===== src/rtl/regfile_writeback.sv =====
// ---------------------------------------------------------------------------
// regfile_writeback
//
// Purpose:
//   Retires results from the execute stage onto regfile write port 3. This
//   block is the only driver of that port. ALU results are written the cycle
//   after acceptance. Loads park in a single-entry pending buffer until memory
//   returns read data. The data is then sign/zero-extended or merged (LWL/LWR)
//   with the old destination value and written one cycle later. While a load
//   is pending, execute is back-pressured and the pending destination is
//   exported to the hazard unit.
//
// Ports:
//   clk                  system clock, all state on the rising edge
//   reset_i              synchronous active-high reset
//   req_valid_i          retire request present
//   req_ready_o          request accepted this cycle when valid & ready
//   req_is_load_i        1: result comes from memory, 0: use req_data_i
//   req_load_op_i        0 LW, 1 LB, 2 LBU, 3 LH, 4 LHU, 5 LWL, 6 LWR, 7 LW
//   req_byte_off_i       effective address bits [1:0]
//   req_dest_i           destination register
//   req_data_i           ALU result for non-loads
//   req_old_data_i       current destination value, used by the LWL/LWR merge
//   mem_readdatavalid_i  memory read data valid, one pulse per load
//   mem_readdata_i       memory read word, little-endian byte lanes
//   addr_3_o             regfile write address
//   write_data_3_o       regfile write data
//   write_enable_o       regfile write strobe, one-cycle pulse per retired op
//   stall_o              req_valid_i & ~req_ready_o
//   busy_valid_o         a load is pending
//   busy_dest_o          destination of the pending load (0 when none)
// ---------------------------------------------------------------------------
module regfile_writeback #(
    parameter int DATA_WIDTH = 32,
    parameter int ADDR_WIDTH = 5
) (
    input  logic                  clk,
    input  logic                  reset_i,
    input  logic                  req_valid_i,
    output logic                  req_ready_o,
    input  logic                  req_is_load_i,
    input  logic [2:0]            req_load_op_i,
    input  logic [1:0]            req_byte_off_i,
    input  logic [ADDR_WIDTH-1:0] req_dest_i,
    input  logic [DATA_WIDTH-1:0] req_data_i,
    input  logic [DATA_WIDTH-1:0] req_old_data_i,
    input  logic                  mem_readdatavalid_i,
    input  logic [DATA_WIDTH-1:0] mem_readdata_i,
    output logic [ADDR_WIDTH-1:0] addr_3_o,
    output logic [DATA_WIDTH-1:0] write_data_3_o,
    output logic                  write_enable_o,
    output logic                  stall_o,
    output logic                  busy_valid_o,
    output logic [ADDR_WIDTH-1:0] busy_dest_o
);

    // Load operation encodings (op 7 and op 0 both behave as LW).
    localparam logic [2:0] OP_LW  = 3'd0;
    localparam logic [2:0] OP_LB  = 3'd1;
    localparam logic [2:0] OP_LBU = 3'd2;
    localparam logic [2:0] OP_LH  = 3'd3;
    localparam logic [2:0] OP_LHU = 3'd4;
    localparam logic [2:0] OP_LWL = 3'd5;
    localparam logic [2:0] OP_LWR = 3'd6;

    typedef enum logic {
        IDLE     = 1'b0,
        WAIT_MEM = 1'b1
    } state_t;

    // ---------------------------------------------------------------------
    // State
    // ---------------------------------------------------------------------
    state_t                state_q, state_d;
    logic [2:0]            op_q, op_d;
    logic [1:0]            off_q, off_d;
    logic [ADDR_WIDTH-1:0] dest_q, dest_d;
    logic [DATA_WIDTH-1:0] old_q, old_d;

    logic [ADDR_WIDTH-1:0] addr_q, addr_d;
    logic [DATA_WIDTH-1:0] wdata_q, wdata_d;
    logic                  we_q, we_d;

    // ---------------------------------------------------------------------
    // Load data formatting
    // ---------------------------------------------------------------------
    logic [7:0]            mem_bytes [4];
    logic [7:0]            old_bytes [4];
    logic [7:0]            lwl_bytes [4];
    logic [7:0]            lwr_bytes [4];
    logic [DATA_WIDTH-1:0] lwl_word;
    logic [DATA_WIDTH-1:0] lwr_word;
    logic [1:0]            lwl_shift;     // byte shift for LWL, 3 - offset
    logic [7:0]            byte_sel;
    logic [15:0]           half_sel;
    logic [DATA_WIDTH-1:0] load_result;

    assign lwl_shift = 2'd3 - off_q;

    generate
        for (genvar gi = 0; gi < 4; gi++) begin : g_lane
            localparam logic [1:0] LANE = 2'(gi);

            assign mem_bytes[gi] = mem_readdata_i[8*gi +: 8];
            assign old_bytes[gi] = old_q[8*gi +: 8];

            // LWL: memory shifted up by (3-off) bytes; lanes below the shift
            // keep the old register contents.
            assign lwl_bytes[gi] = (LANE >= lwl_shift) ? mem_bytes[LANE - lwl_shift]
                                                       : old_bytes[gi];

            // LWR: memory shifted down by off bytes; lanes above (3-off)
            // keep the old register contents.
            assign lwr_bytes[gi] = (LANE <= lwl_shift) ? mem_bytes[LANE + off_q]
                                                       : old_bytes[gi];

            assign lwl_word[8*gi +: 8] = lwl_bytes[gi];
            assign lwr_word[8*gi +: 8] = lwr_bytes[gi];
        end
    endgenerate

    assign byte_sel = mem_bytes[off_q];
    // Halfword loads use only offset bit 1; bit 0 is ignored.
    assign half_sel = off_q[1] ? mem_readdata_i[31:16] : mem_readdata_i[15:0];

    always_comb begin
        load_result = mem_readdata_i;
        case (op_q)
            OP_LB:   load_result = {{24{byte_sel[7]}}, byte_sel};
            OP_LBU:  load_result = {24'd0, byte_sel};
            OP_LH:   load_result = {{16{half_sel[15]}}, half_sel};
            OP_LHU:  load_result = {16'd0, half_sel};
            OP_LWL:  load_result = lwl_word;
            OP_LWR:  load_result = lwr_word;
            OP_LW:   load_result = mem_readdata_i;
            default: load_result = mem_readdata_i;
        endcase
    end

    // ---------------------------------------------------------------------
    // FSM next state and write-port staging
    // ---------------------------------------------------------------------
    always_comb begin
        state_d = state_q;
        op_d    = op_q;
        off_d   = off_q;
        dest_d  = dest_q;
        old_d   = old_q;
        addr_d  = addr_q;
        wdata_d = wdata_q;
        we_d    = 1'b0;

        case (state_q)
            IDLE: begin
                // Read data arriving here has no owner and is dropped.
                if (req_valid_i) begin
                    if (req_is_load_i) begin
                        op_d    = req_load_op_i;
                        off_d   = req_byte_off_i;
                        dest_d  = req_dest_i;
                        old_d   = req_old_data_i;
                        state_d = WAIT_MEM;
                    end else if (req_dest_i != '0) begin
                        addr_d  = req_dest_i;
                        wdata_d = req_data_i;
                        we_d    = 1'b1;
                    end
                end
            end
            WAIT_MEM: begin
                if (mem_readdatavalid_i) begin
                    // r0 loads still consume their data but never write.
                    if (dest_q != '0) begin
                        addr_d  = dest_q;
                        wdata_d = load_result;
                        we_d    = 1'b1;
                    end
                    state_d = IDLE;
                end
            end
            default: state_d = IDLE;
        endcase
    end

    always_ff @(posedge clk) begin
        if (reset_i) begin
            state_q <= IDLE;
            op_q    <= '0;
            off_q   <= '0;
            dest_q  <= '0;
            old_q   <= '0;
            addr_q  <= '0;
            wdata_q <= '0;
            we_q    <= 1'b0;
        end else begin
            state_q <= state_d;
            op_q    <= op_d;
            off_q   <= off_d;
            dest_q  <= dest_d;
            old_q   <= old_d;
            addr_q  <= addr_d;
            wdata_q <= wdata_d;
            we_q    <= we_d;
        end
    end

    // ---------------------------------------------------------------------
    // Outputs
    // ---------------------------------------------------------------------
    // Ready is gated by reset so nothing is accepted while reset is held.
    assign req_ready_o    = (state_q == IDLE) && !reset_i;
    assign stall_o        = req_valid_i && !req_ready_o;
    assign busy_valid_o   = (state_q == WAIT_MEM);
    assign busy_dest_o    = (state_q == WAIT_MEM) ? dest_q : '0;

    assign addr_3_o       = addr_q;
    assign write_data_3_o = wdata_q;
    assign write_enable_o = we_q;

endmodule

===== config.mk =====
export PLATFORM = ihp-sg13g2
export DESIGN_NAME = regfile_writeback
export DESIGN_NICKNAME = d
export VERILOG_FILES = /design/src/rtl/regfile_writeback.sv
export SDC_FILE = /design/constraint.sdc
export NUM_CORES = 1
export LEC_CHECK = 0
export ABC_CLOCK_PERIOD_IN_PS = 1060
export BUFFER_PORTS_ARGS = -buffer_cell sg13g2_buf_2
export CAP_MARGIN = 30
export CORE_UTILIZATION = 50
export CTS_BUF_LIST = sg13g2_buf_4 sg13g2_buf_8 sg13g2_buf_16
export CTS_CLUSTER_SIZE = 6
export DETAILED_ROUTE_END_ITERATION = 8
export HOLD_SLACK_MARGIN = 0.12
export PLACE_DENSITY = 0.8
export SLEW_MARGIN = 10
export SYNTH_ARGS = -nofsm -noshare
export SYNTH_HDL_FRONTEND = slang
export SYNTH_SLANG_ARGS = --single-unit

===== constraint.sdc =====
create_clock -name clk -period 1.06 [get_ports clk]
set_input_delay 0.053 -clock clk [delete_from_list [all_inputs] [get_ports clk]]
set_output_delay 0.053 -clock clk [all_outputs]
set_load 0.02 [all_outputs]

**After elaboration in Yosys (flattened, before gate mapping)**

Cells that the tools add are included.

- Memory bits (writable): 0
- Memory bits (read-only): 0
- Input bits: 111
- Bits in latches: 0
- Memories: 0
- Output and inout bits: 46
- Logic and storage cells: 113
- Bits in registers: 81

- Reduce and logical (&&, ||, !) cells: 8
- Shift-type cells: 0
- Bitwise operators: 9
- Add/subtract/negate cells: 8
- $lt $le $gt $ge: 14
- Multipliers: 0
- Muxes and demuxes: 55
- Divide/modulo/power cells: 0
- Equal/unequal tests: 11

Operators with widths:

| operator | count |
|---|---|
| 32-bit one-hot mux with 6 select lines | 1 |
| 8-bit 2-to-1 mux | 22 |
| 32-bit 2-to-1 mux | 5 |
| 8-bit binary-select mux with 2-bit select | 8 |
| 32-bit one-hot mux with 2 select lines | 1 |
| 5-bit 2-to-1 mux | 6 |
| 3-bit >= comparator, second input constant | 8 |
| 2-bit NOT with 3-bit output | 8 |
| 16-bit 2-to-1 mux | 1 |
| 5-bit one-hot mux with 2 select lines | 1 |
| 5-bit nonzero test | 2 |
| 3-bit == test, second input constant | 3 |
| 1-bit 2-to-1 mux | 8 |
| 2-bit != test, second input constant | 4 |
| 3-bit by 2-bit == test with 1-bit output, second input constant | 2 |
| 2-bit subtractor, first input constant | 3 |
| 5-bit AND reduction | 1 |
| 2-bit adder, first input constant | 2 |
| 1-bit by 2-bit >= comparator with 1-bit output, first input constant | 2 |
| 2-bit less-or-equal comparator, first input constant | 2 |
| 1-bit one-hot mux with 2 select lines | 2 |
| 1-bit by 2-bit subtractor with 2-bit output, first input constant | 2 |
| 3-bit by 1-bit == test with 1-bit output, second input constant | 1 |
| 3-bit AND reduction | 1 |
| other kinds (7) | 9 |

**Longest topological paths before layout**

Gate-level depths: netlist (run 1).

- Depth after elaboration: 11
- Depth in mapped cells: 10
- Gate-level depth less buffers: 6

**Worst setup path after synthesis (run 1)**

Ideal clock, no wire load.

- Kind: reg-to-reg
- Start: register off_q[0]
- End: register wdata_q[25], in the netlist write_data_3_o[25]
- Period minus slack after synthesis: 1.121 ns
- Stages on the path, launching flop included: 9
- Setup slack: -0.061 ns
- Required time: 0.938 ns
- Setup time: 0.122 ns
- Arrival: 0.999 ns
- Buffers on the path: 3
- Path through: dfrbpq_1 > buf_16 > mux4_1 > nand3b_1 > and2_1 > buf_4 > buf_8 > and3_1 > o21ai_1

- Word-level cells in the longest chain between the ends: 10
- Elaborated cells between the ends (all ways): 21
- Those cells by class: 3 x add/sub; 1 x order compare; 14 x mux; 3 x bitwise

Ends and longest elaborated chain:

| what | line | text |
|---|---|---|
| start: declaration | 76 | `logic [1:0] off_q, off_d;` |
| start signal: assignment | 189 | `off_q <= '0;` |
| start signal: assignment | 198 | `off_q <= off_d;` |
| 2-bit subtractor / 2-bit adder (equally long branches) | 98, 114 |  |
| 2-bit subtractor / 2-bit NOT with 3-bit output (equally long branches) | 109, 114 |  |
| 2-bit NOT with 3-bit output (not written as such) / 8-bit binary-select mux with 2-bit select (equally long branches) | 109, 114 |  |
| 8-bit binary-select mux with 2-bit select / 8-bit 2-to-1 mux (equally long branches) | 109, 114 |  |
| 8-bit 2-to-1 mux, on equally long branches (2 in series) | 109, 114 |  |
| 32-bit one-hot mux with 6 select lines (*) | 128 | `case (op_q)` |
| 32-bit 2-to-1 mux (*) | 173 | `if (dest_q != '0) begin` |
| 32-bit 2-to-1 mux (*) | 171 | `if (mem_readdatavalid_i) begin` |
| 32-bit one-hot mux with 2 select lines (*) | 153 | `case (state_q)` |
| end signal: assignment | 202 | `wdata_q <= wdata_d;` |
| end: declaration | 81 | `logic [DATA_WIDTH-1:0] wdata_q, wdata_d;` |

Every way passes the cells marked *; elsewhere a longest branch is shown, timed or not. The select of a mux whose other input is x is not followed.
A chain may end at the register's enable or synchronous reset.

**Worst setup path after layout (run 1)**

- Start: register off_q[1]
- End: register wdata_q[31], in the netlist write_data_3_o[31]

The elaborated chain is that of the path after synthesis.

==> out/results.tsv, run 1 <==
metric	value	unit
outcome	finished with violations	
violated checks	fanout limit, setup timing	
Initial DRC Count	653	
clock buffer depth	2	
DP Wirelength	22.4	mm
H-tree Lvls	4	
setup repair after global routing missed its margin	yes	
Min Hold Slack	0.135	ns
fill count	694	
Slew HR	88.4	%
Final Wtd Congestion	0.588	
CP arrival	1.48	ns
Setup CP Type	register to register	
Worst Hold Class	input pin to register	
design area	0.0157	sq mm
Cell Area, Synth	0.0100	sq mm
die height	176	microns
CTS tree	done	
largest net degree at the start of global routing	17	
first drt pass iteration count	5	
Slew @ Worst Pin	0.292	ns
Mapped Cells	661	
Port Buffer Count	156	
CTS buffer count	17	
Die ar.	0.0311	sq mm
Yosys reg bits	81	
CTS Sinks	81	
pre-CTS setup slack	-0.214	ns
clk slew on worst S/H paths	0.03	ns
Worst Skew	0.00334	ns
max-cap violation count	0	
die width	176	microns
antenna viol nets, final	0	
fmax	765	MHz
TAP cells	0	
top cell type by total area after synthesis	dfrbpq_1	
placed inst area	0.0128	sq mm
site row count	37	
Worst VDD drop	0.0239	V
worst-skew pair later-pin latency	0.30	ns
first-pass GRT wire length	49.3	mm
CTS Root Cell	buf_8	
Final Hold Violating Endpoints	0	
crit path launch type	register	
number of I/O pins	157	
max-fanout violation count	1	
Initial Util	50.7	%
setup slack after layout	-0.248	ns
top cells by area, synth	dfrbpq_1 40%, nand2_1 12%, o21ai_1 8.1%, mux4_1 6.1%, a21oi_1 4.9%	
Ys Warns	1	
top cell type's share of synthesized area	39.7	%
# setup viols final	37	
share of layout cells above drive strength 1	26.1	%
Via Count	7088	
Overflow after GRT	0	
Tmin final	1.31	ns
sequential fraction of the synthesis area	39.7	%
Slew Viols, Final	0	
crit share post-route	123	%
Yosys cell types	30	
vias in the first global route	6859	
Area Growth Syn to Fin	56.9	%
routed wire length	33.7	mm
P_leak	0.422	uW
routed vias/inst	6.27	
CP Data Required Time	1.23	ns
core area	0.0197	sq mm
GRT Util Overall	14.2	%
CP max FO	4	
Inserted Diodes	0	
CP endpoint kind	register	
initial antenna violation count	0	
power per standard cell area	596	mW/mm^2
Avg WL per Cell	29.8	microns
mean post-synth cell area	15.1	sq um
nets	1228	
drc violations	0	
[metal layers]
layer   vias up  GRT usage, %  routed length, microns
Metal5        -             0                     185
Metal2     3244          35.5                   15900
Metal4       20          2.46                    4060
Metal3      572          20.6                   13600
Metal1     3252             -                       -
[logic make-up after synthesis]
logic type / synth area share, %
buffers and inverters: 8.62
multiplexers: 9.00
AND/OR/NAND/NOR: 25.0
other: 0.0725
AO/OA/AOI/OAI: 17.7
flip-flops: 39.7
[power breakdown]
part	internal, uW	total, uW	switching (uW)
Clock	2300	3380	1080
Combinational	817	1550	734
Sequential	4350	4430	77.4
[path summary, 6_finish.rpt]
kind	cells past startpoint	slack, ns	endpoint	startpoint
max reg2reg	9	-0.25	write_data_3_o[31]	off_q[1]
min	4	0.13	write_data_3_o[8]	mem_readdata_i[24]
min reg2reg	2	0.28	write_data_3_o[4]	write_data_3_o[4]
max	9	-0.25	write_data_3_o[31]	off_q[1]
[sequential cells by signal, summed over array words and instances (netlist names)]
name and count:
addr_3_o 5, busy_valid_o 1, dest_q 5, off_q 2, old_q 32, op_q 3
write_data_3_o 32, write_enable_o 1
[per-stage QoR]
step,setup TNS [ns],power [uW],utilization (%),instances
after global routing,-7.34,9610,79.5,1130
final,-5.68,9360,79.5,1130
after detailed placement,-5.76,5620,65.0,989
after global placement,-4.74,5600,65.0,989
after CTS,-3.44,9270,78.6,1124
after floorplan,-0.375,5080,-,741
[area by class of cell]
cell class                      count  area (sq um)  area share (%)
Inverter                            8          43.5           0.277
Multi-Input combinational cell    507          5310            33.8
Clock buffer                       17           749            4.78
Tie cell                           81           588            3.75
Clock inverter                     15          81.6           0.520
Timing Repair Buffer              421          4940            31.5
Sequential cell                    81          3980            25.4
[placed cells by master (no fill, tap or decap), types with 7 or more instances in the layout]
| master | count |
|---|---|
| o21ai_1 | 89 |
| buf_8 | 33 |
| nor4_2 | 7 |
| and2_1 | 14 |
| nand2_1 | 158 |
| buf_2 | 191 |
| and3_1 | 8 |
| buf_1 | 90 |
| nor2b_1 | 16 |
| inv_1 | 23 |
| nand3b_1 | 11 |
| dlygate4sd3_1 | 92 |
| buf_16 | 18 |
| a221oi_1 | 14 |
| nand3_1 | 23 |
| nand2b_1 | 15 |
| dfrbpq_2 | 8 |
| a22oi_1 | 19 |
| dfrbpq_1 | 73 |
| mux4_1 | 16 |
| mux2_1 | 16 |
| tiehi | 81 |
| nand4_1 | 7 |
| a21oi_1 | 53 |
| buf_4 | 14 |
[Yosys cell counts, drive strengths merged]
library cell	count
nand3b	11
and4	5
nand2	163
nor4	8
a22oi	19
o21ai	89
dfrbpq	81
and3	9
mux2	16
nand4	7
a21oi	54
inv	8
nand2b	15
nor3	4
buf	64
tiehi	1
mux4	16
nand3	23
nor2	11
a21o	5
nor2b	19
a221oi	14
and2	19
[worst max-delay path, cell delays in order, from the launching register on]
cell and delay [ns]:
dfrbpq_2 0.22, buf_8 0.09, mux2_1 0.17, nand2b_1 0.05
and2_2 0.11, buf_1 0.07, o21ai_1 0.05, a221oi_1 0.21
buf_2 0.16, o21ai_1 0.06
[repair_timing]
action	in CTS	in global routing
hold buffers	92	0
pin swaps	23	21
hold endpoints to repair	77	0
endpoints found under the setup margin	52	84
gates resized for setup	45	32
setup buffers	12	8
(Power assumes the default switching activity.)
==> run 2, diff against run 1 <==
--- a/config.mk
+++ b/config.mk
@@ -6,7 +6,7 @@
 export NUM_CORES = 1
 export LEC_CHECK = 0
 export ABC_CLOCK_PERIOD_IN_PS = 1060
-export BUFFER_PORTS_ARGS = -buffer_cell sg13g2_buf_2
+export BUFFER_PORTS_ARGS = -buffer_cell sg13g2_buf_4
 export CAP_MARGIN = 30
 export CORE_UTILIZATION = 50
 export CTS_BUF_LIST = sg13g2_buf_4 sg13g2_buf_8 sg13g2_buf_16
@@ -18,3 +18,4 @@
 export SYNTH_ARGS = -nofsm -noshare
 export SYNTH_HDL_FRONTEND = slang
 export SYNTH_SLANG_ARGS = --single-unit
+export TNS_END_PERCENT = 100
==> run 2 against run 1 <==
The flow still finishes with violations (fanout limit, setup timing); design area up 11%; non-clock buffer count increased by 48; critical path depth is 2 lower; cell count up 4.2%; clock power is 3% higher; wire length up 35%; sequential cell count stayed put; total power rose by 5.7%; register-to-register slack worse by 0.14 ns; sequential share of layout area shrank 2.5 points; global-route usage up 2.5 points; clock skew grew 0.0028 ns; critical path type unchanged; highest routed layer unchanged.
==> out/results.tsv, run 2 (same netlist as run 1, synthesis figures left out) <==
metric	value	unit
routed wire length	45.4	mm
TAP cells	0	
initial antenna violation count	0	
vias in the first global route	7481	
CP delay by family, top	simple AND/OR/NAND/NOR gates	
most common cell after layout, fill and taps aside	buf_4	
outcome	finished with violations	
placed inst area	0.0137	sq mm
P_leak	0.381	uW
switch share	22.2	%
Worst Hold Class	input pin to register	
number of I/O pins	157	
setup slack after layout	-0.385	ns
Worst Skew	0.00611	ns
Metal4 wire len	8.83	mm
Crit path top cell by count	o21ai_1	
Int Pwr	7700	uW
Port Buffer Count	156	
first drt pass iteration count	5	
Worst VDD drop	0.00806	V
drc violations	0	
clk slew on worst S/H paths	0.03	ns
Via Count	8271	
Reg power frac	44.9	%
violated checks	fanout limit, setup timing	
H-tree Lvls	4	
max-fanout violation count	1	
CP endpoint kind	register	
Setup CP Type	register to register	
Clock power frac	35.3	%
share of layout cells above drive strength 1	28.4	%
crit path launch type	register	
routed vias/inst	7.02	
Slew Viols, Final	0	
CP cell instances	nor2b_2 > buf_2 > nand4_1 > o21ai_1 > a221oi_1 > and2_1 > o21ai_1	
setup TNS	-9.60	ns
Crit-path slowest cell	dfrbpq_2	
crit share post-route	136	%
worst stage delay on the critical path	0.23	ns
Overflow after GRT	0	
Psw	2200	uW
CTS tree	done	
design area	0.0174	sq mm
Buf+Inv Stages, Crit Path	1	
Final Wtd Congestion	0.568	
CTS buffer count	17	
worst-skew pair later-pin latency	0.30	ns
CP Data Required Time	1.19	ns
CP max FO	7	
fmax	692	MHz
placed cell count	1001	
CP arrival	1.58	ns
commonest non-fill, non-tap cells in the layout	167 x buf_4, 149 x nand2_1, 111 x buf_1, 97 x dlygate4sd3_1, 89 x o21ai_1	
antenna viol nets, final	0	
power per standard cell area	568	mW/mm^2
Inserted Diodes	0	
CTS Sinks	81	
Final Hold Violating Endpoints	0	
first-pass GRT wire length	57.2	mm
Metal2 wire length	19.0	mm
core area	0.0197	sq mm
die width	176	microns
CTS Root Cell	buf_8	
Layout Utilization	88.2	%
Tmin final	1.45	ns
Area Growth Syn to Fin	73.9	%
max-cap violation count	0	
# setup viols final	42	
clock buffer depth	2	
site row count	37	
Slew HR	87.8	%
nets	1276	
Slew @ Worst Pin	0.305	ns
setup repair after global routing missed its margin	yes	
Initial DRC Count	1152	
Avg WL per Cell	38.5	microns
die height	176	microns
Logic pwr share	19.8	%
DP Wirelength	24.7	mm
Initial Util	50.7	%
Metal3 wire len	16.9	mm
post-route insts no fill	1178	
Die ar.	0.0311	sq mm
Max Used Layer	Metal5	
largest net degree at the start of global routing	17	
GRT Util Overall	16.7	%
run 2: path summary, 6_finish.rpt:
check                       endpoint  slack [ns]  depth (start not counted)                from
setup / recovery  write_data_3_o[21]       -0.39                          7             op_q[1]
hold / removal     write_data_3_o[8]        0.16                          4   mem_readdata_i[8]
setup reg to reg  write_data_3_o[21]       -0.39                          7             op_q[1]
hold reg to reg   write_data_3_o[18]        0.29                          2  write_data_3_o[18]
run 2: cell type report:
cell class / count / area [sq um]
Clock buffer: 17 / 749
Clock inverter: 15 / 81.6
Fill cell: 476 / 2340
Inverter: 8 / 43.5
Multi-Input combinational cell: 507 / 5380
Sequential cell: 81 / 3980
Tie cell: 81 / 588
Timing Repair Buffer: 469 / 6580
run 2: tightest hold or removal path: cells and delay by family:
family	cells	cell delay [ns]
simple gates	2	0.18
buf+inv	1	0.09
compound gates	1	0.07
run 2: power groups by stage:
stage               registers (uW)  logic, uW  clock network (uW)
detailed placement            4450       1300                   0
floorplan                     4480        597                   0
global route                  4450       2030                3610
global placement              4450       1260                   0
finish                        4440       1960                3490
CTS                           4420       1670                3390
run 2: what timing repair did:
action / CTS / global route
gates cloned: 0 / 0
setup buffers: 26 / 27
hold buffers: 97 / 0
endpoints found under the setup margin: 56 / 74
pin swaps: 60 / 56
hold endpoints to repair: 78 / 0
resized for setup: 82 / 69
run 2: stage by stage:
stage / hold WS, ns / setup slack (ns) / total power [uW]
finish: 0.159 / -0.385 / 9890
global route: 0.159 / -0.396 / 10100
CTS: 0.132 / -0.160 / 9480
detailed placement: 0.227 / -0.222 / 5750
global placement: 0.223 / -0.185 / 5710
floorplan: 0.159 / -0.0378 / 5080
run 2: routing by layer:
metal | track usage (%) | vias to the layer above
Metal2 | 42.0 | 3756
Metal3 | 23.3 | 1040
Metal4 | 4.10 | 121
Metal1 | - | 3354
Metal5 | 0 | -
==> run 3, diff against run 2 <==
--- a/config.mk
+++ b/config.mk
@@ -5,15 +5,15 @@
 export SDC_FILE = /design/constraint.sdc
 export NUM_CORES = 1
 export LEC_CHECK = 0
-export ABC_CLOCK_PERIOD_IN_PS = 1060
+export ABC_CLOCK_PERIOD_IN_PS = 1800
 export BUFFER_PORTS_ARGS = -buffer_cell sg13g2_buf_4
 export CAP_MARGIN = 30
-export CORE_UTILIZATION = 50
+export CORE_UTILIZATION = 51
 export CTS_BUF_LIST = sg13g2_buf_4 sg13g2_buf_8 sg13g2_buf_16
 export CTS_CLUSTER_SIZE = 6
 export DETAILED_ROUTE_END_ITERATION = 8
 export HOLD_SLACK_MARGIN = 0.12
-export PLACE_DENSITY = 0.8
+export PLACE_DENSITY = 0.78
 export SLEW_MARGIN = 10
 export SYNTH_ARGS = -nofsm -noshare
 export SYNTH_HDL_FRONTEND = slang
==> constraint.sdc (replaced) <==
create_clock -name clk -period 1.8 [get_ports clk]
set_input_delay 0.09 -clock clk [delete_from_list [all_inputs] [get_ports clk]]
set_output_delay 0.09 -clock clk [all_outputs]
set_load 0.02 [all_outputs]
==> run 3 against run 2 <==
The flow finishes with violations (fanout limit); sequential power decreased by 41%; total power fell by 45%; clock skew grew 0.011 ns; fmax shrank 18%; clock power down 43%; hold slack worse by 0.0095 ns; non-clock buffer count shrank 125; register-to-register slack gained 0.42 ns; via count is 23% lower; critical path depth rose by 1.
==> out/results.tsv, run 3 (same netlist as run 1, synthesis figures left out) <==
metric	value	unit
die width	175	microns
crit path launch type	register	
Slew Viols, Final	0	
site row count	36	
core area	0.0190	sq mm
first drt pass iteration count	5	
TAP cells	0	
CTS Root Cell	buf_8	
Overflow after GRT	0	
Worst VDD drop	0.0162	V
outcome	finished with violations	
Slew HR	79.3	%
setup TNS	0	ns
placed cell count	930	
first-pass GRT wire length	46.5	mm
CTS buffer count	17	
Die ar.	0.0306	sq mm
worst-skew pair later-pin latency	0.31	ns
routed wire length	30.7	mm
drc violations	0	
fill count	752	
fmax	566	MHz
CTS Sinks	81	
Inserted Diodes	0	
Worst Hold Class	input pin to register	
routed vias/inst	6.09	
CP arrival	1.96	ns
clock buffer depth	2	
share of layout cells above drive strength 1	17.9	%
overall power	5440	uW
Slew @ Worst Pin	0.519	ns
CTS tree	done	
Avg WL per Cell	29.1	microns
Crit-path slowest cell	dlygate4sd3_1	
CP delay by family, top	buffers and inverters	
Port Buffer Count	156	
Via Count	6409	
crit share post-route	98.2	%
Tmin final	1.77	ns
max-cap violation count	0	
Worst Skew	0.0172	ns
worst stage delay on the critical path	0.42	ns
Initial Util	52.6	%
clk slew on worst S/H paths	0.03	ns
GRT Util Overall	13.6	%
post-route insts no fill	1053	
post-CTS setup buffer count	0	
CP max FO	8	
H-tree Lvls	4	
CP cell instances	buf_1 > buf_1 > mux4_1 > nand2_1 > nand3_1 > a221oi_1 > dlygate4sd3_1 > o21ai_1	
Reg2Reg Setup Slack	0.03	ns
Layout Utilization	79.7	%
P_leak	0.386	uW
Final Wtd Congestion	0.576	
DP Wirelength	22.9	mm
CP endpoint kind	register	
Crit path top cell by count	buf_1	
vias in the first global route	6383	
number of I/O pins	157	
antenna viol nets, final	0	
Buf+Inv Stages, Crit Path	3	
violated checks	fanout limit	
max-fanout violation count	1	
power per standard cell area	359	mW/mm^2
commonest non-fill, non-tap cells in the layout	161 x nand2_1, 156 x buf_4, 91 x dlygate4sd3_1, 89 x o21ai_1, 86 x buf_1	
setup repair after global routing missed its margin	no	
most common cell after layout, fill and taps aside	nand2_1	
Final Hold Violating Endpoints	0	
# setup viols final	0	
die height	175	microns
initial antenna violation count	0	
CP Data Required Time	1.99	ns
largest net degree at the start of global routing	17	
nets	1151	
Initial DRC Count	463	
Setup CP Type	register to register	
Area Growth Syn to Fin	51.4	%
[run 3: path summary, 6_finish.rpt]
path,start,end,cells after the start
min,mem_readdata_i[2],write_data_3_o[2],3
max,off_q[0],write_data_3_o[5],8
min reg2reg,write_data_3_o[15],write_data_3_o[15],2
max reg2reg,off_q[0],write_data_3_o[5],8
[run 3: where the power goes]
part	internal [uW]	switching [uW]	total, uW
Sequential	2560	47.3	2610
Clock	1360	643	2000
Combinational	446	389	835
Total	4360	1080	5440
[run 3: cell type report]
type / count / area (sq um) / area share (%)
Multi-Input combinational cell: 507 / 5170 / 34.1
Timing Repair Buffer: 344 / 4550 / 30.0
Sequential cell: 81 / 3970 / 26.2
Clock buffer: 17 / 749 / 4.95
Tie cell: 81 / 588 / 3.88
Clock inverter: 15 / 81.6 / 0.539
Inverter: 8 / 43.5 / 0.288
[run 3: worst min-delay path, cell delays in order]
cell	delay, ns
buf_4	0.08
a221oi_1	0.12
o21ai_1	0.11
[run 3: metal layers]
| layer | GRT usage, % | wire [microns] | vias up |
|---|---|---|---|
| Metal3 | 19.8 | 13100 | 295 |
| Metal1 | - | - | 3110 |
| Metal4 | 1.65 | 2260 | 10 |
| Metal2 | 34.7 | 15300 | 2994 |
| Metal5 | 0 | 27 | - |
[run 3: what timing repair did]
| item | CTS | global route |
|---|---|---|
| resized for setup | 0 | 1 |
| endpoints found under the hold margin | 80 | 3 |
| hold buffers | 88 | 3 |
| setup endpoints to repair | 0 | 1 |
[run 3: per-stage QoR]
stage | cell area [sq um] | hold WS [ns] | setup WS [ns]
after floorplan | 10600 | 0.196 | 0.679
after global placement | 12800 | 0.256 | 0.338
final | 15100 | 0.150 | 0.0322
after detailed placement | 12800 | 0.260 | 0.246
after global routing | 15100 | 0.121 | 0.0106
after CTS | 15100 | 0.125 | 0.0800
